==> src/rtl/vc_buf_pkg.sv <==
// Shared definitions for the multi-VC flit buffer: default geometry,
// derived depth/count widths and a constant clog2 used for parameter checks.
package vc_buf_pkg;

    localparam int DEF_DATA_WIDTH = 32;
    localparam int DEF_ADDR_WIDTH = 4;
    localparam int DEF_NUM_VC     = 4;
    localparam int DEF_VC_WIDTH   = 2;
    localparam int DEF_AF_MARGIN  = 2;

    // Per-VC depth and an occupancy width that can represent a completely full VC
    localparam int DEPTH          = 2 ** DEF_ADDR_WIDTH;
    localparam int CNT_WIDTH      = DEF_ADDR_WIDTH + 1;

    // Shared RAM is addressed as {vc, ptr}
    localparam int RAM_ADDR_WIDTH = DEF_VC_WIDTH + DEF_ADDR_WIDTH;

    function automatic int clog2(input int value);
        int result;
        int remaining;
        result    = 0;
        remaining = value - 1;
        while (remaining > 0) begin
            result    = result + 1;
            remaining = remaining >> 1;
        end
        return result;
    endfunction

endpackage

==> src/rtl/vc_buffer_ram.sv <==
// Simple dual-port RAM shared by all virtual channels. Small and shallow, so it
// is meant to map onto distributed (LUT) RAM. Synchronous write, registered read
// with a read enable; the read register holds its value when not enabled.
module vc_buffer_ram
    import vc_buf_pkg::*;
#(
    parameter int DATA_WIDTH = DEF_DATA_WIDTH,
    parameter int ADDR_WIDTH = RAM_ADDR_WIDTH,
    parameter int WORDS      = 2 ** RAM_ADDR_WIDTH
) (
    input  logic                  clk,
    input  logic                  rst,
    input  logic                  we,
    input  logic [ADDR_WIDTH-1:0] waddr,
    input  logic [DATA_WIDTH-1:0] wdata,
    input  logic                  re,
    input  logic [ADDR_WIDTH-1:0] raddr,
    output logic [DATA_WIDTH-1:0] rdata
);

    logic [DATA_WIDTH-1:0] mem [WORDS];

    // Storage array has no reset; stale words become unreachable once pointers reset
    always_ff @(posedge clk) begin
        if (we) begin
            mem[waddr] <= wdata;
        end
    end

    // Read register samples the pre-write word, so a same-address collision returns old data
    always_ff @(posedge clk or posedge rst) begin
        if (rst) begin
            rdata <= '0;
        end else if (re) begin
            rdata <= mem[raddr];
        end
    end

endmodule

==> src/rtl/vc_flit_buffer.sv <==
// Multi-virtual-channel flit buffer. NUM_VC independent FIFOs share one RAM,
// partitioned by VC index. Each VC keeps its own read/write pointers and an
// occupancy count wide enough to use every slot. Writes to a full VC are dropped
// and reads from an empty VC are ignored, each raising a sticky error flag.
module vc_flit_buffer
    import vc_buf_pkg::*;
#(
    parameter int DATA_WIDTH = DEF_DATA_WIDTH,
    parameter int ADDR_WIDTH = DEF_ADDR_WIDTH,
    parameter int NUM_VC     = DEF_NUM_VC,
    parameter int VC_WIDTH   = DEF_VC_WIDTH,
    parameter int AF_MARGIN  = DEF_AF_MARGIN
) (
    input  logic                  clk,
    input  logic                  rst,
    input  logic                  wr_en,
    input  logic [VC_WIDTH-1:0]   wr_vc,
    input  logic [DATA_WIDTH-1:0] wr_data,
    input  logic                  rd_en,
    input  logic [VC_WIDTH-1:0]   rd_vc,
    output logic [DATA_WIDTH-1:0] rd_data,
    output logic                  rd_valid,
    output logic [NUM_VC-1:0]     vc_not_empty,
    output logic [NUM_VC-1:0]     vc_almost_full,
    output logic [NUM_VC-1:0]     vc_full,
    output logic                  overflow_err,
    output logic                  underflow_err,
    input  logic                  err_clr
);

    localparam int VC_DEPTH = 2 ** ADDR_WIDTH;
    localparam int VC_CNT_W = ADDR_WIDTH + 1;
    localparam int RAM_AW   = VC_WIDTH + ADDR_WIDTH;

    localparam logic [VC_CNT_W-1:0] CNT_FULL = VC_CNT_W'(VC_DEPTH);
    localparam logic [VC_CNT_W-1:0] CNT_AF   = VC_CNT_W'(VC_DEPTH - AF_MARGIN);

    // Reject inconsistent geometry at elaboration rather than building a broken buffer
    if (VC_WIDTH != clog2(NUM_VC) || NUM_VC < 2 || AF_MARGIN < 1 || AF_MARGIN >= VC_DEPTH) begin : g_bad_params
        $error("vc_flit_buffer: inconsistent VC_WIDTH/NUM_VC/AF_MARGIN");
    end

    logic [ADDR_WIDTH-1:0] wr_ptr [NUM_VC];
    logic [ADDR_WIDTH-1:0] rd_ptr [NUM_VC];
    logic [VC_CNT_W-1:0]   count  [NUM_VC];

    logic              rd_accept;
    logic              wr_accept;
    logic [NUM_VC-1:0] wr_hit;
    logic [NUM_VC-1:0] rd_hit;

    // Read uses the count before this cycle's write (no bypass); a full VC still takes a write if it is also being read
    always_comb begin
        rd_accept = rd_en && (count[rd_vc] != '0);
        wr_accept = wr_en && ((count[wr_vc] != CNT_FULL) || (rd_accept && (rd_vc == wr_vc)));
        wr_hit    = '0;
        rd_hit    = '0;
        for (int v = 0; v < NUM_VC; v++) begin
            wr_hit[v] = wr_accept && (wr_vc == VC_WIDTH'(v));
            rd_hit[v] = rd_accept && (rd_vc == VC_WIDTH'(v));
        end
    end

    vc_buffer_ram #(
        .DATA_WIDTH (DATA_WIDTH),
        .ADDR_WIDTH (RAM_AW),
        .WORDS      (NUM_VC * VC_DEPTH)
    ) u_ram (
        .clk   (clk),
        .rst   (rst),
        .we    (wr_accept),
        .waddr ({wr_vc, wr_ptr[wr_vc]}),
        .wdata (wr_data),
        .re    (rd_accept),
        .raddr ({rd_vc, rd_ptr[rd_vc]}),
        .rdata (rd_data)
    );

    // Per-VC pointers and occupancy; simultaneous read and write on one VC leave the count unchanged
    always_ff @(posedge clk or posedge rst) begin
        if (rst) begin
            for (int v = 0; v < NUM_VC; v++) begin
                wr_ptr[v] <= '0;
                rd_ptr[v] <= '0;
                count[v]  <= '0;
            end
        end else begin
            for (int v = 0; v < NUM_VC; v++) begin
                if (wr_hit[v]) begin
                    wr_ptr[v] <= wr_ptr[v] + ADDR_WIDTH'(1);
                end
                if (rd_hit[v]) begin
                    rd_ptr[v] <= rd_ptr[v] + ADDR_WIDTH'(1);
                end
                case ({wr_hit[v], rd_hit[v]})
                    2'b10:   count[v] <= count[v] + VC_CNT_W'(1);
                    2'b01:   count[v] <= count[v] - VC_CNT_W'(1);
                    default: count[v] <= count[v];
                endcase
            end
        end
    end

    // rd_valid marks the cycle after an accepted read and nothing else
    always_ff @(posedge clk or posedge rst) begin
        if (rst) begin
            rd_valid <= 1'b0;
        end else begin
            rd_valid <= rd_accept;
        end
    end

    // Sticky errors; a new error in the same cycle as err_clr wins so it is never lost
    always_ff @(posedge clk or posedge rst) begin
        if (rst) begin
            overflow_err  <= 1'b0;
            underflow_err <= 1'b0;
        end else begin
            if (wr_en && !wr_accept) begin
                overflow_err <= 1'b1;
            end else if (err_clr) begin
                overflow_err <= 1'b0;
            end
            if (rd_en && !rd_accept) begin
                underflow_err <= 1'b1;
            end else if (err_clr) begin
                underflow_err <= 1'b0;
            end
        end
    end

    // Status flags decoded from the registered counts
    always_comb begin
        vc_not_empty   = '0;
        vc_almost_full = '0;
        vc_full        = '0;
        for (int v = 0; v < NUM_VC; v++) begin
            vc_not_empty[v]   = (count[v] != '0);
            vc_almost_full[v] = (count[v] >= CNT_AF);
            vc_full[v]        = (count[v] == CNT_FULL);
        end
    end

endmodule
==> config.mk <==
export PLATFORM = asap7
export DESIGN_NAME = vc_flit_buffer
export DESIGN_NICKNAME = d
export VERILOG_FILES = /design/src/rtl/vc_buf_pkg.sv /design/src/rtl/vc_buffer_ram.sv /design/src/rtl/vc_flit_buffer.sv
export SDC_FILE = /design/constraint.sdc
export NUM_CORES = 2
export LEC_CHECK = 0
export ABC_AREA = 1
export BUFFER_PORTS_ARGS = -buffer_cell BUFx3_ASAP7_75t_R
export CAP_MARGIN = 20
export CORE_AREA = 1 1 49 49.2
export CORNER = TC
export CTS_BUF_LIST = BUFx4_ASAP7_75t_R BUFx8_ASAP7_75t_R
export CTS_CLUSTER_SIZE = 10
export DETAILED_ROUTE_END_ITERATION = 7
export DIE_AREA = 0 0 50 50.2
export PLACE_DENSITY_LB_ADDON = 0.3
export SYNTH_ARGS = -nofsm -noshare
export SYNTH_HDL_FRONTEND = slang
export SYNTH_SLANG_ARGS = --single-unit
==> constraint.sdc <==
# times in ps, capacitances in fF
create_clock -name clk -period 1115 [get_ports clk]
set_input_delay 223 -clock clk [delete_from_list [all_inputs] [get_ports clk]]
set_output_delay 223 -clock clk [all_outputs]
set_load 2 [all_outputs]
==> summary.txt <==
status -> finished, violations left
violations in the final reports -> slew limit
element type at the critical path start -> input port
Setup crit end kind -> flop
Worst EP arrival -> 907 ps
largest net degree at the start of global routing -> 166
hold buffers post-CTS -> 0
fmax -> 1.25 GHz
largest family of logic cells by synthesized area -> compound AO/OA/AOI/OAI gates
critical path class -> in -> reg
GR Util All Layers -> 16.8%
final core occ -> 70.7%
R2R Path End -> u_ram.mem[18][20]
hold crit path type -> reg -> reg
max-capacitance violation count -> 0
M3 wire len -> 17800 um
Min Hold Slack -> 62.9 ps
Post-CTS Setup Inserts -> 0
vias in the first global route -> 98300
layout cell share with drive strength beyond 1 -> 11.0%
Synth Instances -> 12700
Buffers on Ports -> 87
first-pass GRT wire length -> 54200 um
actual transition at the worst max-transition pin -> 407 ps
Post-Place Cells -> 12400
post-synthesis xor/xnor area fraction -> 0.421%
Post-Layout Cell Count -> 12800
setup_tns -> 0 ps
VDD IR max -> 3.92 mV
Setup violations, final -> 0
number of DRC markers in iteration 0 -> 1896
worst-skew pair later-pin latency -> 134 ps
Vias -> 108000
critical path startpoint -> rd_vc[0]
worst r2r src -> count[8]
# IOs -> 88
wl on M2 -> 11600 um
Synth Register Bits -> 2135
mean number of vias per cell -> 8.47
Wirelength per Cell -> 2.79 um
H-tree depth -> 5
Final Max Tran Viols -> 152
GRT Residual Overflow -> 0
Tcrit/Tclk final -> 71.8%
min Tclk post-route -> 800 ps
worst reg-to-reg path cell count -> 13
CTS tree -> done
distinct cell type count after synthesis -> 38
Die W -> 50 um
Crit path required time -> 1222 ps
RSZ-0062 raised after global routing -> false
Initial Util -> 69.5%
DRC -> 0
Fin. Hold Viols -> 0
worst-case clock buffer depth -> 4
total CTS buffers -> 277
root buffer cell -> BUFx8
asr flop ratio synth -> 4.07%
GP Congestion -> 0.591
CP max FO -> 58
Worst-path clk slew -> 15 ps
remaining antenna violation count after routing -> 0
synthesized cell area -> 1600 um2
Area Growth Syn to Fin -> 1.73%
post-synthesis compound-gate area fraction -> 35.2%
hold path depth -> 2
CTS sink cnt -> 2135
ys flop type -> DFFHQNx1
die area -> 2510 um2
Clock Skew -> 9.23 ps
nets -> 12300
sequential fraction of the synthesis area -> 39.4%
M4 wire length -> 5730 um
Slew headroom -> -27.3%
die height -> 50.2 um
routed wire length -> 35800 um
Worst R2R Setup Slack -> 401 ps
Yosys warning count -> 1
adder-cell share of the synthesized area -> 0.102%
min-delay src -> u_ram.mem[37][20]
CTS-repair resized insts -> 0
Initial DRT Pass Iterations -> 6
Leakage -> 1350 nW
PwrDens -> 7070 nW/um2
Rows -> 178
simple-gate share of the synthesized area -> 15.5%
dpl hpwl -> 22300 um
ANT cells -> 0
Core ar. -> 2300 um2
Syn Area/Cell -> 0.126 um2
hold endpoint -> u_ram.mem[37][20]
state kept, by name (all words and copies together), names as in the netlist:
name	count
rd_valid	1
u_ram.rdata	32
count	20
underflow_err	1
rd_ptr	16
wr_ptr	16
u_ram.mem	2048
overflow_err	1
power by group:
group	internal, mW	total, mW	switching [mW]	leakage [nW]
clock network	1.09	1.89	0.801	85.6
registers	4.04	4.55	0.509	475
logic	2.07	5.08	3.01	790
how the worst max path moves through the flow:
stage,end,slack [ps],cells after the start
after global routing,u_ram.mem[18][20],325,15
after floorplan,count[18],427,18
after CTS,u_ram.mem[18][20],371,15
after global placement,u_ram.mem[16][28],248,15
final,u_ram.mem[18][20],315,15
after detailed placement,u_ram.mem[18][18],231,15
kinds of logic after synthesis:
logic type      count (synthesis)
simple gates                 2780
flops                        2135
other cells                     1
xor+xnor                       42
compound gates               5223
fa+ha+maj                       8
buf+inv                      2524
placed cells by master, fill, tap and decap left out, drive strengths merged, types with 30 or more instances in the layout:
cell,n
AOI21,949
NAND3,30
NOR2,609
OR3,31
DFFHQN,2048
OA21,463
OAI21,2125
NAND2,2046
AO21,1554
DFFASRHQN,87
AOI211,119
XOR2,39
BUF,736
INV,1353
TIEHI,87
cell type report:
| type | count | area [um2] |
|---|---|---|
| well taps | 446 | 13.0 |
| clock buffers | 404 | 63.8 |
| inverters | 1346 | 59.8 |
| tie cells | 87 | 3.81 |
| multi-input cells | 8053 | 822 |
| fillers | 11200 | 676 |
| repair buffers | 332 | 36.0 |
| clock inverters | 7 | 0.510 |
| flip-flops and latches | 2135 | 630 |
per-stage QoR:
stage          worst slack (ps)  power, mW  cell area [um2]
2_1_floorplan               427       9.00             1600
3_3_place_gp                248       9.52             1560
3_5_place_dp                231       9.62             1560
4_1_cts                     371       11.4             1630
5_1_grt                     325       11.9             1630
6_report                    315       11.5             1630
worst max-delay path, cell delays in order:
cell and delay [ps]:
BUFx3 31, INVx2 30, NOR2x1 32, INVx2 36, AOI21x1 18, NOR2x1 18, AOI21x1 15, AOI21x1 44
NOR2x2 63, NAND2x1 61, NOR2x2 61, NAND2x1 45, BUFx3 107, NAND2x1 29, OAI21x1 14
cell usage after synthesis (2+ instances only):
master	n	area, um2
OAI21x1	2125	248
DFFHQNx1	2048	597
NAND2x1	2013	176
AO21x1	1554	136
INVx1	1341	58.7
BUFx2	985	71.8
AOI21x1	949	111
NOR2x1	601	52.6
OA21x2	463	47.3
BUFx3	142	12.4
AOI211x1	119	20.8
DFFASRHQNx1	87	33.0
XOR2x2	39	6.25
NAND2x2	33	4.81
OR3x1	31	2.71
NAND3x1	30	4.81
AND3x1	24	2.10
BUFx5	24	2.80
AND2x2	23	2.01
NOR3x1	14	2.25
BUFx4f	10	1.17
BUFx6f	10	1.46
FAx1	8	1.63
NOR2x2	8	1.17
BUFx4	7	0.714
AOI22x1	5	0.729
INVx2	4	0.233
OAI22x1	3	0.437
XNOR2x2	3	0.481
OA22x2	2	0.292
per-layer routing:
layer | track usage (%) | up-vias | part of all wire, %
M1 | - | 40100 | -
M2 | 38.9 | 59800 | 32
M3 | 35.0 | 7902 | 50
M4 | 5.64 | 643 | 16
M5 | 2.22 | 16 | 1.7
M6 | 0 | 2 | 0.075
M7 | 0 | - | 0.0028
No activity file was read; power rests on OpenSTA's default activity.
